`config.mk`:
```
export PLATFORM = ihp-sg13g2
export DESIGN_NAME = crc_holdback_fifo_flat
export DESIGN_NICKNAME = d
export VERILOG_FILES = /design/src/rtl/crc_holdback_fifo_if.sv /design/src/rtl/crc_holdback_fifo.sv /design/src/flat_wrapper.sv
export SDC_FILE = /design/constraint.sdc
export NUM_CORES = 1
export LEC_CHECK = 0
export ABC_CLOCK_PERIOD_IN_PS = 3070
export BUFFER_PORTS_ARGS = -buffer_cell sg13g2_buf_2
export CAP_MARGIN = 20
export CORE_AREA = 22 22 380 383
export DETAILED_ROUTE_END_ITERATION = 10
export DIE_AREA = 0 0 402 405
export HOLD_SLACK_MARGIN = 0.08
export MAX_ROUTING_LAYER = Metal4
export PLACE_DENSITY = 0.63
export SYNTH_ARGS = -nofsm -noshare
export SYNTH_HDL_FRONTEND = slang
export SYNTH_SLANG_ARGS = --single-unit
```
`constraint.sdc`:
```
create_clock -name clk -period 3.07 [get_ports clk]
set_clock_uncertainty 0.2 [all_clocks]
set_input_delay 0.614 -clock clk [delete_from_list [all_inputs] [get_ports clk]]
set_output_delay 0.614 -clock clk [all_outputs]
set_load 0.03 [all_outputs]
```
`src/rtl/crc_holdback_fifo_if.sv`:
```
// Bus bundle for crc_holdback_fifo: packet write port, show-ahead read port and the
// stripped CRC trailer with its status pulses.
interface crc_holdback_fifo_if #(
    parameter int unsigned DATA_W = 8,
    parameter int unsigned ADDR_W = 6,
    parameter int unsigned HOLD   = 2
) ();
    logic                     w_enable;
    logic [DATA_W-1:0]        w_data;
    logic                     w_eop;
    logic                     w_abort;
    logic                     r_enable;
    logic [DATA_W-1:0]        r_data;
    logic                     r_last;
    logic                     empty;
    logic                     full;
    logic                     almost_full;
    logic [ADDR_W:0]          count;
    logic [HOLD*DATA_W-1:0]   crc_tail;
    logic                     crc_valid;
    logic                     runt;
    logic                     overflow;

    modport master (
        output w_enable, w_data, w_eop, w_abort, r_enable,
        input  r_data, r_last, empty, full, almost_full, count,
        input  crc_tail, crc_valid, runt, overflow
    );

    modport slave (
        input  w_enable, w_data, w_eop, w_abort, r_enable,
        output r_data, r_last, empty, full, almost_full, count,
        output crc_tail, crc_valid, runt, overflow
    );
endinterface

```
`src/rtl/crc_holdback_fifo.sv`:
```
// Packet-aware receive FIFO: buffers a packet, strips its trailing HOLD words into crc_tail
// and only exposes whole committed packets to the reader; aborted/overflowed packets vanish.
module crc_holdback_fifo #(
    parameter int unsigned DATA_W    = 8,
    parameter int unsigned ADDR_W    = 6,
    parameter int unsigned HOLD      = 2,
    parameter int unsigned AFULL_LVL = 56
) (
    input logic                clk,
    input logic                n_rst,
    crc_holdback_fifo_if.slave bus
);
    localparam int unsigned DEPTH  = 1 << ADDR_W;
    localparam int unsigned TAIL_W = HOLD * DATA_W;
    localparam int unsigned LEN_W  = 3;

    typedef logic [ADDR_W:0] ptr_t;

    localparam ptr_t              HOLD_P  = ptr_t'(HOLD);
    localparam ptr_t              DEPTH_P = ptr_t'(DEPTH);
    localparam ptr_t              AFULL_P = ptr_t'(AFULL_LVL);
    localparam logic [ADDR_W-1:0] LAST_A  = ADDR_W'(HOLD + 1);
    localparam logic [LEN_W-1:0]  HOLD_L  = LEN_W'(HOLD);
    localparam logic [LEN_W-1:0]  LEN_MAX = LEN_W'(HOLD + 1);

    logic [DATA_W-1:0] data_q [DEPTH];
    logic              last_q [DEPTH];

    ptr_t              wr_ptr_q, wr_ptr_d;
    ptr_t              cm_ptr_q, cm_ptr_d;
    ptr_t              rd_ptr_q, rd_ptr_d;
    logic [LEN_W-1:0]  pkt_len_q, pkt_len_d;
    logic [TAIL_W-1:0] tail_q, tail_d;
    logic              ovf_pend_q, ovf_pend_d;

    logic              empty_q, empty_d;
    logic              full_q, full_d;
    logic              almost_full_q, almost_full_d;
    ptr_t              count_q, count_d;
    logic [TAIL_W-1:0] crc_tail_q, crc_tail_d;
    logic              crc_valid_q, crc_valid_d;
    logic              runt_q, runt_d;
    logic              overflow_q, overflow_d;

    logic              wr_accept;
    logic              wr_drop;
    logic              rd_accept;
    logic              eop;
    logic              commit;
    ptr_t              wr_post;
    ptr_t              occ_d;
    logic [LEN_W-1:0]  len_post;
    logic [TAIL_W-1:0] tail_shift;
    logic [TAIL_W-1:0] tail_post;
    logic              ovf_post;
    logic [ADDR_W-1:0] wr_idx;
    logic [ADDR_W-1:0] rd_idx;
    logic [ADDR_W-1:0] last_idx;

    if (HOLD == 1) begin : g_tail_one
        assign tail_shift = bus.w_data;
    end else begin : g_tail_multi
        assign tail_shift = {tail_q[TAIL_W-DATA_W-1:0], bus.w_data};
    end

    always_comb begin
        wr_accept = bus.w_enable & ~full_q & ~bus.w_abort;
        wr_drop   = bus.w_enable & full_q & ~bus.w_abort;
        rd_accept = bus.r_enable & ~empty_q;
        eop       = bus.w_eop & ~bus.w_abort;

        // A word written alongside w_eop belongs to the packet being closed.
        wr_post   = wr_ptr_q + ptr_t'(wr_accept);
        len_post  = (wr_accept && pkt_len_q != LEN_MAX) ? pkt_len_q + LEN_W'(1) : pkt_len_q;
        tail_post = wr_accept ? tail_shift : tail_q;
        ovf_post  = ovf_pend_q | wr_drop;
        commit    = eop & ~ovf_post & (len_post > HOLD_L);

        wr_idx    = wr_ptr_q[ADDR_W-1:0];
        rd_idx    = rd_ptr_q[ADDR_W-1:0];
        last_idx  = wr_post[ADDR_W-1:0] - LAST_A;
    end

    always_comb begin
        wr_ptr_d    = wr_post;
        cm_ptr_d    = cm_ptr_q;
        rd_ptr_d    = rd_ptr_q + ptr_t'(rd_accept);
        pkt_len_d   = len_post;
        tail_d      = tail_post;
        ovf_pend_d  = ovf_post;
        crc_tail_d  = crc_tail_q;
        crc_valid_d = 1'b0;
        runt_d      = 1'b0;
        overflow_d  = 1'b0;

        if (bus.w_abort) begin
            wr_ptr_d   = cm_ptr_q;
            pkt_len_d  = '0;
            tail_d     = '0;
            ovf_pend_d = 1'b0;
        end else if (eop) begin
            pkt_len_d  = '0;
            tail_d     = '0;
            ovf_pend_d = 1'b0;
            if (ovf_post) begin
                wr_ptr_d   = cm_ptr_q;
                overflow_d = 1'b1;
            end else if (commit) begin
                wr_ptr_d    = wr_post - HOLD_P;
                cm_ptr_d    = wr_post - HOLD_P;
                crc_tail_d  = tail_post;
                crc_valid_d = 1'b1;
            end else begin
                wr_ptr_d    = cm_ptr_q;
                crc_tail_d  = tail_post;
                crc_valid_d = 1'b1;
                runt_d      = 1'b1;
            end
        end

        // Status flags track the next pointers so they carry no extra cycle of lag.
        occ_d         = wr_ptr_d - rd_ptr_d;
        full_d        = (occ_d == DEPTH_P);
        almost_full_d = (occ_d >= AFULL_P);
        count_d       = cm_ptr_d - rd_ptr_d;
        empty_d       = (cm_ptr_d == rd_ptr_d);
    end

    always_ff @(posedge clk) begin
        if (n_rst) begin
            wr_ptr_q      <= '0;
            cm_ptr_q      <= '0;
            rd_ptr_q      <= '0;
            pkt_len_q     <= '0;
            tail_q        <= '0;
            ovf_pend_q    <= 1'b0;
            empty_q       <= 1'b1;
            full_q        <= 1'b0;
            almost_full_q <= 1'b0;
            count_q       <= '0;
            crc_tail_q    <= '0;
            crc_valid_q   <= 1'b0;
            runt_q        <= 1'b0;
            overflow_q    <= 1'b0;
        end else begin
            wr_ptr_q      <= wr_ptr_d;
            cm_ptr_q      <= cm_ptr_d;
            rd_ptr_q      <= rd_ptr_d;
            pkt_len_q     <= pkt_len_d;
            tail_q        <= tail_d;
            ovf_pend_q    <= ovf_pend_d;
            empty_q       <= empty_d;
            full_q        <= full_d;
            almost_full_q <= almost_full_d;
            count_q       <= count_d;
            crc_tail_q    <= crc_tail_d;
            crc_valid_q   <= crc_valid_d;
            runt_q        <= runt_d;
            overflow_q    <= overflow_d;
        end
    end

    // Storage needs no reset: every committed word and its flag are rewritten in-packet.
    always_ff @(posedge clk) begin
        if (wr_accept) begin
            data_q[wr_idx] <= bus.w_data;
            last_q[wr_idx] <= 1'b0;
        end
        if (commit) begin
            last_q[last_idx] <= 1'b1;
        end
    end

    assign bus.r_data      = data_q[rd_idx];
    assign bus.r_last      = last_q[rd_idx] & ~empty_q;
    assign bus.empty       = empty_q;
    assign bus.full        = full_q;
    assign bus.almost_full = almost_full_q;
    assign bus.count       = count_q;
    assign bus.crc_tail    = crc_tail_q;
    assign bus.crc_valid   = crc_valid_q;
    assign bus.runt        = runt_q;
    assign bus.overflow    = overflow_q;
endmodule

```
`src/flat_wrapper.sv`:
```
// flat-port wrapper written by rule: the top's interface ports become plain ports
module crc_holdback_fifo_flat 
#(
    parameter int unsigned DATA_W    = 8,
    parameter int unsigned ADDR_W    = 6,
    parameter int unsigned HOLD      = 2,
    parameter int unsigned AFULL_LVL = 56
)
  (clk, n_rst, bus_w_enable, bus_w_data, bus_w_eop, bus_w_abort, bus_r_enable, bus_r_data, bus_r_last, bus_empty, bus_full, bus_almost_full, bus_count, bus_crc_tail, bus_crc_valid, bus_runt, bus_overflow);
  crc_holdback_fifo_if #(.DATA_W(DATA_W), .ADDR_W(ADDR_W), .HOLD(HOLD)) bus_i ();
  input logic clk;
  input logic n_rst;
  input wire logic [$bits(bus_i.w_enable)-1:0] bus_w_enable;
  input wire logic [$bits(bus_i.w_data)-1:0] bus_w_data;
  input wire logic [$bits(bus_i.w_eop)-1:0] bus_w_eop;
  input wire logic [$bits(bus_i.w_abort)-1:0] bus_w_abort;
  input wire logic [$bits(bus_i.r_enable)-1:0] bus_r_enable;
  output wire logic [$bits(bus_i.r_data)-1:0] bus_r_data;
  output wire logic [$bits(bus_i.r_last)-1:0] bus_r_last;
  output wire logic [$bits(bus_i.empty)-1:0] bus_empty;
  output wire logic [$bits(bus_i.full)-1:0] bus_full;
  output wire logic [$bits(bus_i.almost_full)-1:0] bus_almost_full;
  output wire logic [$bits(bus_i.count)-1:0] bus_count;
  output wire logic [$bits(bus_i.crc_tail)-1:0] bus_crc_tail;
  output wire logic [$bits(bus_i.crc_valid)-1:0] bus_crc_valid;
  output wire logic [$bits(bus_i.runt)-1:0] bus_runt;
  output wire logic [$bits(bus_i.overflow)-1:0] bus_overflow;
  assign bus_i.w_enable = bus_w_enable;
  assign bus_i.w_data = bus_w_data;
  assign bus_i.w_eop = bus_w_eop;
  assign bus_i.w_abort = bus_w_abort;
  assign bus_i.r_enable = bus_r_enable;
  assign bus_r_data = bus_i.r_data;
  assign bus_r_last = bus_i.r_last;
  assign bus_empty = bus_i.empty;
  assign bus_full = bus_i.full;
  assign bus_almost_full = bus_i.almost_full;
  assign bus_count = bus_i.count;
  assign bus_crc_tail = bus_i.crc_tail;
  assign bus_crc_valid = bus_i.crc_valid;
  assign bus_runt = bus_i.runt;
  assign bus_overflow = bus_i.overflow;
  crc_holdback_fifo #(.DATA_W(DATA_W), .ADDR_W(ADDR_W), .HOLD(HOLD), .AFULL_LVL(AFULL_LVL)) u_core (.clk(clk), .n_rst(n_rst), .bus(bus_i));
endmodule
```
# Yosys cells after proc, flatten, opt, wreduce, memory -nomap -nowiden

Memories as Yosys holds them, arrays and structs flattened. A register that Yosys moved wholly into a read port is not among the register bits.
Cells that the tools add are included.

RAM bits: 576
Output and inout port bits: 38
Bits in registers: 70
Word-level logic and storage cells: 65
Memories kept: 2

Memories:

| memory        | words | width | read ports | clocked after Yosys merged registers in | wr ports | RTL line                | source |
|---|---|---|---|---|---|---|---|
| u_core.data_q | 64    | 8     | 1          | 1                                       | 1        | crc_holdback_fifo.sv:26 | `logic [DATA_W-1:0] data_q [DEPTH];` |
| u_core.last_q | 64    | 1     | 1          | 1                                       | 2        | crc_holdback_fifo.sv:27 | `logic last_q [DEPTH];` |

Reductions and logical operators: 5
Add/subtract/negate cells: 7
Order comparisons: 2
Bitwise logic cells: 15
Equality and inequality tests: 3
Mux-type cells: 17

Operator list:

| cell                                                                                | count |
|---|---|
| 7-bit 2-to-1 mux                                                                    | 6 |
| 16-bit 2-to-1 mux                                                                   | 1 |
| 7-bit by 1-bit adder with 7-bit output                                              | 2 |
| 7-bit subtractor                                                                    | 2 |
| 6-bit 2-to-1 mux                                                                    | 2 |
| 1-bit AND                                                                           | 9 |
| 7-bit == test                                                                       | 1 |
| 7-bit == test, second input constant                                                | 1 |
| 7-bit by 6-bit greater-or-equal comparator with 1-bit output, second input constant | 1 |
| 1-bit 2-to-1 mux                                                                    | 7 |
| 7-bit by 2-bit subtractor with 7-bit output, second input constant                  | 1 |
| 3-bit OR reduction                                                                  | 2 |
| 6-bit by 2-bit subtractor with 6-bit output, second input constant                  | 1 |
| 1-bit inverter                                                                      | 5 |
| 4-bit OR reduction                                                                  | 1 |
| 3-bit by 1-bit adder with 3-bit output, second input constant                       | 1 |
| 3-bit by 2-bit greater-than comparator with 1-bit output, second input constant     | 1 |
| 3-bit 2-to-1 mux                                                                    | 1 |
| 3-bit by 2-bit != test with 1-bit output, second input constant                     | 1 |
| 3-bit AND reduction                                                                 | 1 |
| 1-bit logical AND                                                                   | 1 |
| 1-bit bitwise OR                                                                    | 1 |

# Logic depth before layout (Yosys ltp)

Gate-level depths: netlist of the first run.

Depth after elaboration: 13
Mapped depth: 19
Mapped depth without buffers: 11

# Worst setup path after synthesis of the first run

Ideal clock, no wire load.

Path kind: register to output
Start point: reg, netlist name u_core.rd_ptr_q[2]
End point: out bus_r_data[0]
Setup slack: 345 ps
Stages on the path, launching flop included: 8
Arrival: 1911 ps
Path through: dfrbpq_1 buf_1 buf_1 buf_1 buf_1 mux4_1 mux4_1 mux4_1

RTL lines:

| what             | RTL line           | source |
|---|---|---|
| end: declaration | flat_wrapper.sv:18 | `output wire logic [$bits(bus_i.r_data)-1:0] bus_r_data;` |

==> impl_metrics.tcl, run 1 <==
set metrics [dict create \
    floorplan.initialDensity_pct 43.6 \
    synth.avg_cell_area_um2 24.9 \
    tightestPinTransition_ns 0.504 \
    failed_checks "fanout limit" \
    clock_sink_count 646 \
    first_global_vias 21100 \
    synth_cells 2248 \
    detailroute.wirelength.metal3_um 50000 \
    route.layer.metal2.wl_um 59700 \
    post-route-period-util_pct 94.7 \
    grt_pass1_wl_um 167000 \
    average_wire_per_standard_cell_um 36.2 \
    synth-main-ff-cell "sg13g2_dfrbpq_1" \
    port_buffers 51 \
    design.core.area_um2 128000 \
    max-slew-margin-rel_pct 79.9 \
    hold_violations 0 \
    tritoncts_clock_tree "done" \
    max_freq_mhz 344 \
    drt_pass1_iterations 4 \
    boundaryPins 52 \
    max_cap_viol_count 0 \
    post_synth_main_area_contributors "sg13g2_dfrbpq_1, sg13g2_mux2_1, sg13g2_mux4_1, sg13g2_buf_1, sg13g2_o21ai_1" \
    critical_path_arrival_ns 2.09 \
    hp-class "flip-flop to flip-flop" \
    synth_seq_cells 646 \
    fp.dieW_um 402 \
    layout-area-overhead-vs-synth_pct 18.9 \
    drt-initial-drc-count 908 \
    number_of_tap_instances 0 \
    routed-wl-metal4_um 2330 \
    h-tree-depth 4 \
    clockRootBuffer "sg13g2_buf_16" \
    powerDensity_nw_per_um2 312 \
    timing_max_transition_violations_final 0 \
    antenna_cells 0 \
    cts_inserted_buffers 98 \
    dr_total_vias 19200 \
    timing.critical_path.to_type "primary output" \
    fin_nets 3095 \
    finalWirelength_um 112000 \
    vias_per_cell 6.22 \
    final_total_power_mw 20.8 \
    placement_rows 95 \
    cts.repair_timing.setup_buffer_count 0 \
    globalRoute.totalOverflow 0 \
    grt_start_max_net_pins 17 \
    critical_path_peak_fanout 7 \
    synth.top_cell.area_share_pct 56.6 \
    post_cts_resized 3 \
    floorplan_die_area_um2 163000 \
    synth-seq-area-share_pct 56.6 \
    synth.yosys.warnings 1 \
    detailed_place_hpwl_um 83900 \
    vdd.ir_drop.worst_uv 4710 \
    cts-hold-fix-buffers 0 \
    cts.clk_slew.worst_paths_ns 0.02 \
    synthTopCellsByCount "sg13g2_dfrbpq_1, sg13g2_mux2_1, sg13g2_buf_1, sg13g2_mux4_1, sg13g2_o21ai_1" \
    grt_use_total_pct 12.3 \
    post_route_cells_drive_above_1_share_pct 7.53 \
    yosysMostFrequentCell "sg13g2_dfrbpq_1" \
    total_leakage_power_nw 4300 \
    die_y_um 405 \
    grt_setup_unrepaired "no" \
    cts.path.max_buffers 3 \
    clk_latency_ns 0.36 \
    synth_area_leader_cell "sg13g2_dfrbpq_1" \
    crit_path_start_kind "flip-flop" \
    yosysUniqueCellTypes 34 \
    data_required_time_of_the_worst_path_ns 2.26 \
    antenna_found_initial 2 \
    fanout_violations 1 \
    finalSetupTns_ns 0 \
    routabilityCongestion 0.603 \
    run_status "finished, violations left" \
    number_of_design_rule_violations_left_after_detail_routing 0 \
    finalWorstPathRequiredPeriod_ns 2.91 \
    final_antenna_net_count 0 \
    setup_viol_count_final 0 \
    critPathKind "flip-flop to primary output" \
    cell_area_synth_um2 56000 \
]
-- placed cells by master, fill, tap and decap left out, types with 6 or more instances in the layout --
cell type	Yosys	routed
sg13g2_nor3_1	29	29
sg13g2_o21ai_1	154	154
sg13g2_mux2_1	538	538
sg13g2_buf_4	5	12
sg13g2_or2_1	13	13
sg13g2_buf_16	0	113
sg13g2_nand2_1	61	61
sg13g2_xnor2_1	29	29
sg13g2_a22oi_1	6	6
sg13g2_dfrbpq_1	646	644
sg13g2_a21o_1	11	11
sg13g2_tiehi	1	646
sg13g2_a21oi_1	17	17
sg13g2_mux4_1	182	182
sg13g2_buf_1	242	250
sg13g2_nand3_1	19	19
sg13g2_nor2b_1	15	15
sg13g2_xor2_1	6	6
sg13g2_buf_2	20	96
sg13g2_nand4_1	9	9
sg13g2_and2_1	40	40
sg13g2_nor2_1	137	137
sg13g2_a221oi_1	6	6
sg13g2_inv_1	19	19
sg13g2_nand2b_1	22	22
-- sequential cells by signal, indices dropped and copies added (netlist names), 3 cells and up --
signal	cells
u_core.bus.crc_tail	16
u_core.pkt_len_q	3
u_core.bus.count	7
u_core.cm_ptr_q	7
u_core.tail_q	16
u_core.last_q	64
u_core.wr_ptr_q	7
u_core.data_q	512
u_core.rd_ptr_q	7
-- final timing paths --
check | from | to | slack [ns] | cells past startpoint
worst max-delay path | u_core.rd_ptr_q[1] | bus_r_data[5] | 0.16 | 9
worst min-delay path | u_core.last_q[20] | u_core.last_q[20] | 0.09 | 2
worst max register to register | u_core.bus.full | u_core.bus.almost_full | 0.33 | 11
worst min register to register | u_core.last_q[20] | u_core.last_q[20] | 0.09 | 2
-- per-layer routing --
metal	GRT usage [%]	up-vias	part of all wire [%]
Metal1	-	9793	-
Metal4	0.170	0	2.1
Metal5	-	-	0
Metal3	14.6	351	45
Metal2	21.6	9101	53
-- worst max-delay path, stage by stage, from the launching register on --
cell,delay (ns)
sg13g2_dfrbpq_1,0.35
sg13g2_buf_2,0.24
sg13g2_mux4_1,0.28
sg13g2_nand2_1,0.05
sg13g2_nand3_1,0.18
sg13g2_o21ai_1,0.11
sg13g2_o21ai_1,0.08
sg13g2_nand2_1,0.08
sg13g2_o21ai_1,0.20
sg13g2_buf_2,0.17
-- per-stage QoR --
stage	util (%)	setup WS [ns]	instances	hold slack, ns	area (µm²)
after floorplan	-	0.345	2893	0.0622	60600
after global placement	47.8	0.0793	2981	0.0753	61400
after detailed placement	47.8	-0.0369	2981	0.0778	61400
after CTS	51.8	0.0808	3095	0.0847	66600
after global routing	51.8	0.0115	3095	0.0947	66600
final	51.8	0.164	3095	0.0854	66600
-- logic make-up (layout without fill, tap and decap cells) --
group           Yosys count  in the layout  share of synthesized area (%)
mux                     720            720                           29.8
flops                   646            646                           56.6
simple gates            356            356                           5.23
buf+inv                 294            496                           4.11
compound gates          196            196                           3.35
xor+xnor                 35             35                          0.908
other cells               1            646                         0.0130
-- final cells by class --
type	instances	area, µm²
inverter	19	103
multi-input combinational	1307	22000
clock buffer	113	5130
fill	6680	61900
tie	646	4690
clock inverter	1	7.26
sequential	646	31700
timing repair buffer	363	2980
-- power by group --
group	switching [mW]	internal (mW)
Combinational	0.533	0.438
Clock	2.62	5.34
Sequential	0.0935	11.8
Total	3.25	17.5
(Power assumes the default switching activity.)
==> inputs of run 2 (changes only) <==
--- a/config.mk
+++ b/config.mk
@@ -5,7 +5,7 @@
 export SDC_FILE = /design/constraint.sdc
 export NUM_CORES = 1
 export LEC_CHECK = 0
-export ABC_CLOCK_PERIOD_IN_PS = 3070
+export ABC_CLOCK_PERIOD_IN_PS = 3600
 export BUFFER_PORTS_ARGS = -buffer_cell sg13g2_buf_2
 export CAP_MARGIN = 20
 export CORE_AREA = 22 22 380 383
==> constraint.sdc (replaced) <==
create_clock -name clk -period 3.6 [get_ports clk]
set_clock_uncertainty 0.2 [all_clocks]
set_input_delay 0.72 -clock clk [delete_from_list [all_inputs] [get_ports clk]]
set_output_delay 0.72 -clock clk [all_outputs]
set_load 0.03 [all_outputs]
==> impl_metrics.tcl, run 2 (synthesis results as in run 1) <==
set metrics [dict create \
    hold_violations 0 \
    globalRoute.totalOverflow 0 \
    final_total_power_mw 17.7 \
    post-route-period-util_pct 90.1 \
    max_freq_mhz 308 \
    port_buffers 51 \
    post_cts_resized 0 \
    tightestPinTransition_ns 0.766 \
    run_status "finished, violations left" \
    first_global_vias 20700 \
    average_wire_per_standard_cell_um 36.2 \
    grt_pass1_wl_um 165000 \
    power.share.clock_pct 38.3 \
    crit_path_start_kind "flip-flop" \
    detailroute.wirelength.metal3_um 49800 \
    cts.repair_timing.setup_buffer_count 0 \
    critPathKind "flip-flop to primary output" \
    final_antenna_net_count 0 \
    detailed_place_hpwl_um 83700 \
    hp-class "flip-flop to flip-flop" \
    max-slew-margin-rel_pct 69.4 \
    drt_pass1_iterations 5 \
    timing.reg2reg.worst_path_depth 10 \
    cts_inserted_buffers 98 \
    vias_per_cell 6.16 \
    h-tree-depth 4 \
    grt_setup_unrepaired "no" \
    fin_nets 3078 \
    number_of_design_rule_violations_left_after_detail_routing 0 \
    largestRegisters "u_core.data_q: 512 flops, u_core.last_q: 64 flops" \
    finalSetupTns_ns 0 \
    switching_share_pct 15.6 \
    regToRegSetupSlack_ns 0.66 \
    die_y_um 405 \
    antenna_found_initial 0 \
    boundaryPins 52 \
    clockRootBuffer "sg13g2_buf_16" \
    max_cap_viol_count 0 \
    power.share.sequential_pct 57.1 \
    reg2reg_from "u_core.rd_ptr_q[1]" \
    clock_sink_count 646 \
    finalWirelength_um 111000 \
    number_of_tap_instances 0 \
    timing.critical_path.from "u_core.rd_ptr_q[1]" \
    floorplan.initialDensity_pct 43.6 \
    power_report.internal_total_mw 15.0 \
    grt_start_max_net_pins 17 \
    critical_path_end "bus_r_data[5]" \
    antenna_cells 0 \
    fp.dieW_um 402 \
    crit-reg2reg-capture "u_core.bus.almost_full" \
    placement_rows 95 \
    power.share.combinational_pct 4.6 \
    data_required_time_of_the_worst_path_ns 2.68 \
    register_with_the_highest_flop_count "u_core.data_q" \
    routabilityCongestion 0.605 \
    layout_common_cells "sg13g2_dfrbpq_1, sg13g2_tiehi, sg13g2_mux2_1, sg13g2_buf_1, sg13g2_mux4_1" \
    dr_total_vias 19000 \
    failed_checks "fanout limit" \
    drt-initial-drc-count 799 \
    cts.clk_slew.worst_paths_ns 0.02 \
    largest_reg_flops 512 \
    tritoncts_clock_tree "done" \
    vdd.ir_drop.worst_uv 4340 \
    critical_path_arrival_ns 2.32 \
    design.core.area_um2 128000 \
    grt_use_total_pct 12.2 \
    cts-hold-fix-buffers 0 \
    cts.path.max_buffers 3 \
    clk_latency_ns 0.35 \
    finalWorstPathRequiredPeriod_ns 3.24 \
    timing.critical_path.to_type "primary output" \
    route.layer.metal2.wl_um 58500 \
    total_leakage_power_nw 4320 \
    powerDensity_nw_per_um2 267 \
    layout-area-overhead-vs-synth_pct 18.5 \
    floorplan_die_area_um2 163000 \
    critical_path_peak_fanout 8 \
    p_sw_mw 2.76 \
    routed-wl-metal4_um 3050 \
    seqCellArea_um2 31600 \
    setup_viol_count_final 0 \
    post_route_cells_drive_above_1_share_pct 6.66 \
    multi_input_area_um2 22000 \
    fillers 6646 \
    fanout_violations 1 \
    timing_max_transition_violations_final 0 \
]
run 2: changes by cell type in the layout (fill, tap and decap cells not counted):
cell             delta
sg13g2_buf_4        -6
sg13g2_buf_1        +9
sg13g2_dfrbpq_1     +2
sg13g2_dfrbpq_2     -2
sg13g2_buf_2       -18
sg13g2_buf_8        -2
run 2: area by class of cell:
class | count | area share, %
timing repair buffer | 346 | 4.14
inverter | 19 | 0.156
clock inverter | 1 | 0.0109
tie | 646 | 7.07
clock buffer | 113 | 7.73
sequential | 646 | 47.7
multi-input combinational | 1307 | 33.2
run 2: critical path: stages, from the launching register on:
cell,delay [ns]
sg13g2_dfrbpq_1,0.52
sg13g2_buf_2,0.34
sg13g2_buf_4,0.24
sg13g2_mux4_1,0.27
sg13g2_a21oi_1,0.13
sg13g2_o21ai_1,0.27
sg13g2_buf_2,0.20
run 2: power by group through the flow:
| stage | sequential (mW) | combinational (mW) | clock (mW) |
|---|---|---|---|
| 2_1_floorplan | 10.2 | 0.571 | 0 |
| 3_3_place_gp | 10.2 | 0.811 | 0 |
| 3_5_place_dp | 10.2 | 0.819 | 0 |
| 4_1_cts | 10.1 | 0.824 | 6.85 |
| 5_1_grt | 10.1 | 0.906 | 7.08 |
| 6_report | 10.1 | 0.818 | 6.79 |
run 2: layer usage:
layer,up-vias,GRT usage [%],part of all wire [%]
Metal1,9749,-,-
Metal2,8904,21.0,53
Metal3,321,14.6,45
Metal4,0,0.553,2.7
Metal5,-,-,0
run 2: per-stage QoR:
stage | std cells | hold slack [ns] | instance area [µm²] | setup WS, ns | util [%]
after global routing | 3078 | 0.102 | 66300 | 0.114 | 51.6
after detailed placement | 2964 | 0.0789 | 61200 | 0.226 | 47.6
final | 3078 | 0.0870 | 66300 | 0.358 | 51.6
after floorplan | 2893 | 0.0622 | 60600 | 0.769 | -
after CTS | 3078 | 0.0858 | 66300 | 0.218 | 51.6
after global placement | 2964 | 0.0734 | 61200 | 0.324 | 47.6
run 2: how the worst min path moves through the flow:
stage               slack, ns         startpoint  cells past startpoint                 to
floorplan                0.06  u_core.last_q[11]                      2  u_core.last_q[11]
global placement         0.07  u_core.last_q[23]                      2  u_core.last_q[23]
detailed placement       0.08  u_core.last_q[20]                      2  u_core.last_q[20]
CTS                      0.09  u_core.last_q[20]                      2  u_core.last_q[20]
global route             0.10  u_core.last_q[19]                      2  u_core.last_q[19]
finish                   0.09  u_core.last_q[11]                      2  u_core.last_q[11]
==> inputs of run 3 (changes only) <==
--- a/config.mk
+++ b/config.mk
@@ -11,6 +11,7 @@
 export CORE_AREA = 22 22 380 383
 export DETAILED_ROUTE_END_ITERATION = 10
 export DIE_AREA = 0 0 402 405
+export GPL_TIMING_DRIVEN = 0
 export HOLD_SLACK_MARGIN = 0.08
 export MAX_ROUTING_LAYER = Metal4
 export PLACE_DENSITY = 0.63
==> impl_metrics.tcl, run 3 (synthesis results as in run 1) <==
set metrics [dict create \
    routabilityCongestion 0.580 \
    detailed_place_hpwl_um 102000 \
    cts.path.max_buffers 3 \
    critical_path_arrival_ns 2.51 \
    dr_total_vias 19900 \
    number_of_design_rule_violations_left_after_detail_routing 0 \
    critical-path-slowest-cell "sg13g2_mux4_1" \
    p_sw_mw 2.80 \
    path_common_cell "sg13g2_mux4_1" \
    post-route-period-util_pct 95.4 \
    post_route_cells_drive_above_1_share_pct 8.25 \
    failed_checks "fanout limit" \
    grt_setup_unrepaired "no" \
    first_global_vias 21600 \
    largest_reg_flops 512 \
    floorplan_die_area_um2 163000 \
    timing_max_transition_violations_final 0 \
    antenna_found_initial 1 \
    powerDensity_nw_per_um2 263 \
    h-tree-depth 4 \
    power_report.internal_total_mw 15.0 \
    leading_cell_type_in_the_layout_fill_and_taps_excluded "sg13g2_tiehi" \
    hold_violations 0 \
    crit_path_start_kind "flip-flop" \
    clk_latency_ns 0.36 \
    register_with_the_highest_flop_count "u_core.data_q" \
    clockRootBuffer "sg13g2_buf_16" \
    boundaryPins 52 \
    finalSetupTns_ns 0 \
    globalRoute.totalOverflow 0 \
    cts-hold-fix-buffers 0 \
    max_freq_mhz 291 \
    average_wire_per_standard_cell_um 40.8 \
    antenna_cells 0 \
    timing.critical_path.to_type "primary output" \
    grt_use_total_pct 14.4 \
    layout-area-overhead-vs-synth_pct 21.0 \
    final_core_utilization_pct 52.8 \
    placement_rows 95 \
    tritoncts_clock_tree "done" \
    setup_viol_count_final 0 \
    drt-initial-drc-count 1143 \
    total_leakage_power_nw 4250 \
    finalWorstPathRequiredPeriod_ns 3.43 \
    layout_common_cells "sg13g2_tiehi, sg13g2_dfrbpq_1, sg13g2_mux2_1, sg13g2_buf_1, sg13g2_mux4_1" \
    tightestPinTransition_ns 0.467 \
    critPathKind "flip-flop to primary output" \
    largestRegisters "u_core.data_q: 512 flops, u_core.last_q: 64 flops" \
    final_antenna_net_count 0 \
    cts_inserted_buffers 98 \
    die_y_um 405 \
    max_cap_viol_count 0 \
    port_buffers 47 \
    power.share.combinational_pct 4.7 \
    fanout_violations 1 \
    max-slew-margin-rel_pct 81.4 \
    grt_pass1_wl_um 187000 \
    power.share.clock_pct 38.4 \
    cts.clk_slew.worst_paths_ns 0.02 \
    run_status "finished, violations left" \
    placed_cells 3103 \
    critical_path_peak_fanout 8 \
    cts.repair_timing.setup_buffer_count 0 \
    drt_pass1_iterations 5 \
    clock_sink_count 646 \
    vdd.ir_drop.worst_uv 3530 \
    grt_start_max_net_pins 17 \
    switching_share_pct 15.8 \
    data_required_time_of_the_worst_path_ns 2.68 \
    power.share.sequential_pct 56.9 \
    floorplan.initialDensity_pct 43.6 \
    design.core.area_um2 128000 \
    crit_path_max_incr_delay_ns 0.28 \
    non_filler_cells_in_the_finished_layout 3214 \
    vias_per_cell 6.19 \
    fin_nets 3214 \
    finalWirelength_um 131000 \
    fp.dieW_um 402 \
    number_of_tap_instances 0 \
    timing.critical_path.cells "buf_4, buf_2, buf_8, buf_1, buf_4, mux4_1, mux4_1, mux4_1, buf_2" \
    hp-class "flip-flop to flip-flop" \
]
[run 3: worst max-delay path: cells and delay by family, from the launching register on]
family / cells / cell delay [ns]
flip-flops: 1 / 0.26
buffers and inverters: 6 / 1.09
multiplexers: 3 / 0.81
[run 3: final timing paths]
path	startpoint	to	slack, ns	cells past startpoint
max	u_core.rd_ptr_q[2]	bus_r_data[2]	0.17	9
min	u_core.last_q[37]	u_core.last_q[37]	0.09	2
max reg2reg	u_core.wr_ptr_q[0]	u_core.bus.full	0.58	17
min reg2reg	u_core.last_q[37]	u_core.last_q[37]	0.09	2
[run 3: timing repair]
item                       in CTS  in global routing
setup endpoints to repair       9                  8
pin swaps                       1                  1
hold endpoints to repair        0                  0
resized for setup              89                 18
[run 3: through the flow]
step / setup slack, ns / power (mW) / cell area (µm²) / hold slack (ns)
6_report: 0.167 / 17.8 / 67700 / 0.0939
4_1_cts: 0.00818 / 17.8 / 67600 / 0.0910
2_1_floorplan: 0.769 / 10.7 / 60600 / 0.0622
3_5_place_dp: -0.828 / 11.0 / 62300 / 0.0818
5_1_grt: 0.00101 / 18.1 / 67700 / 0.105
3_3_place_gp: -0.344 / 11.0 / 61100 / 0.0717
[run 3: layer usage]
layer,global-route usage (%),wire (µm)
Metal2,24.2,66400
Metal3,18.0,61600
Metal4,0.172,3030
Metal5,-,0
[run 3: power by group through the flow]
| stage | Clock, mW | Combinational, mW | Sequential (mW) |
|---|---|---|---|
| CTS | 6.84 | 0.826 | 10.1 |
| detailed placement | 0 | 0.818 | 10.2 |
| global placement | 0 | 0.784 | 10.2 |
| floorplan | 0 | 0.571 | 10.2 |
| finish | 6.83 | 0.833 | 10.1 |
| global route | 7.09 | 0.908 | 10.1 |
[run 3: layout make-up]
cell class / instances / area, µm²
Fill cell: 6625 / 60700
Timing Repair Buffer: 210 / 1930
Inverter: 19 / 103
Clock buffer: 113 / 5130
Clock inverter: 1 / 7.26
Multi-Input combinational cell: 1307 / 22000
Buffer: 272 / 2220
Tie cell: 646 / 4690
Sequential cell: 646 / 31700
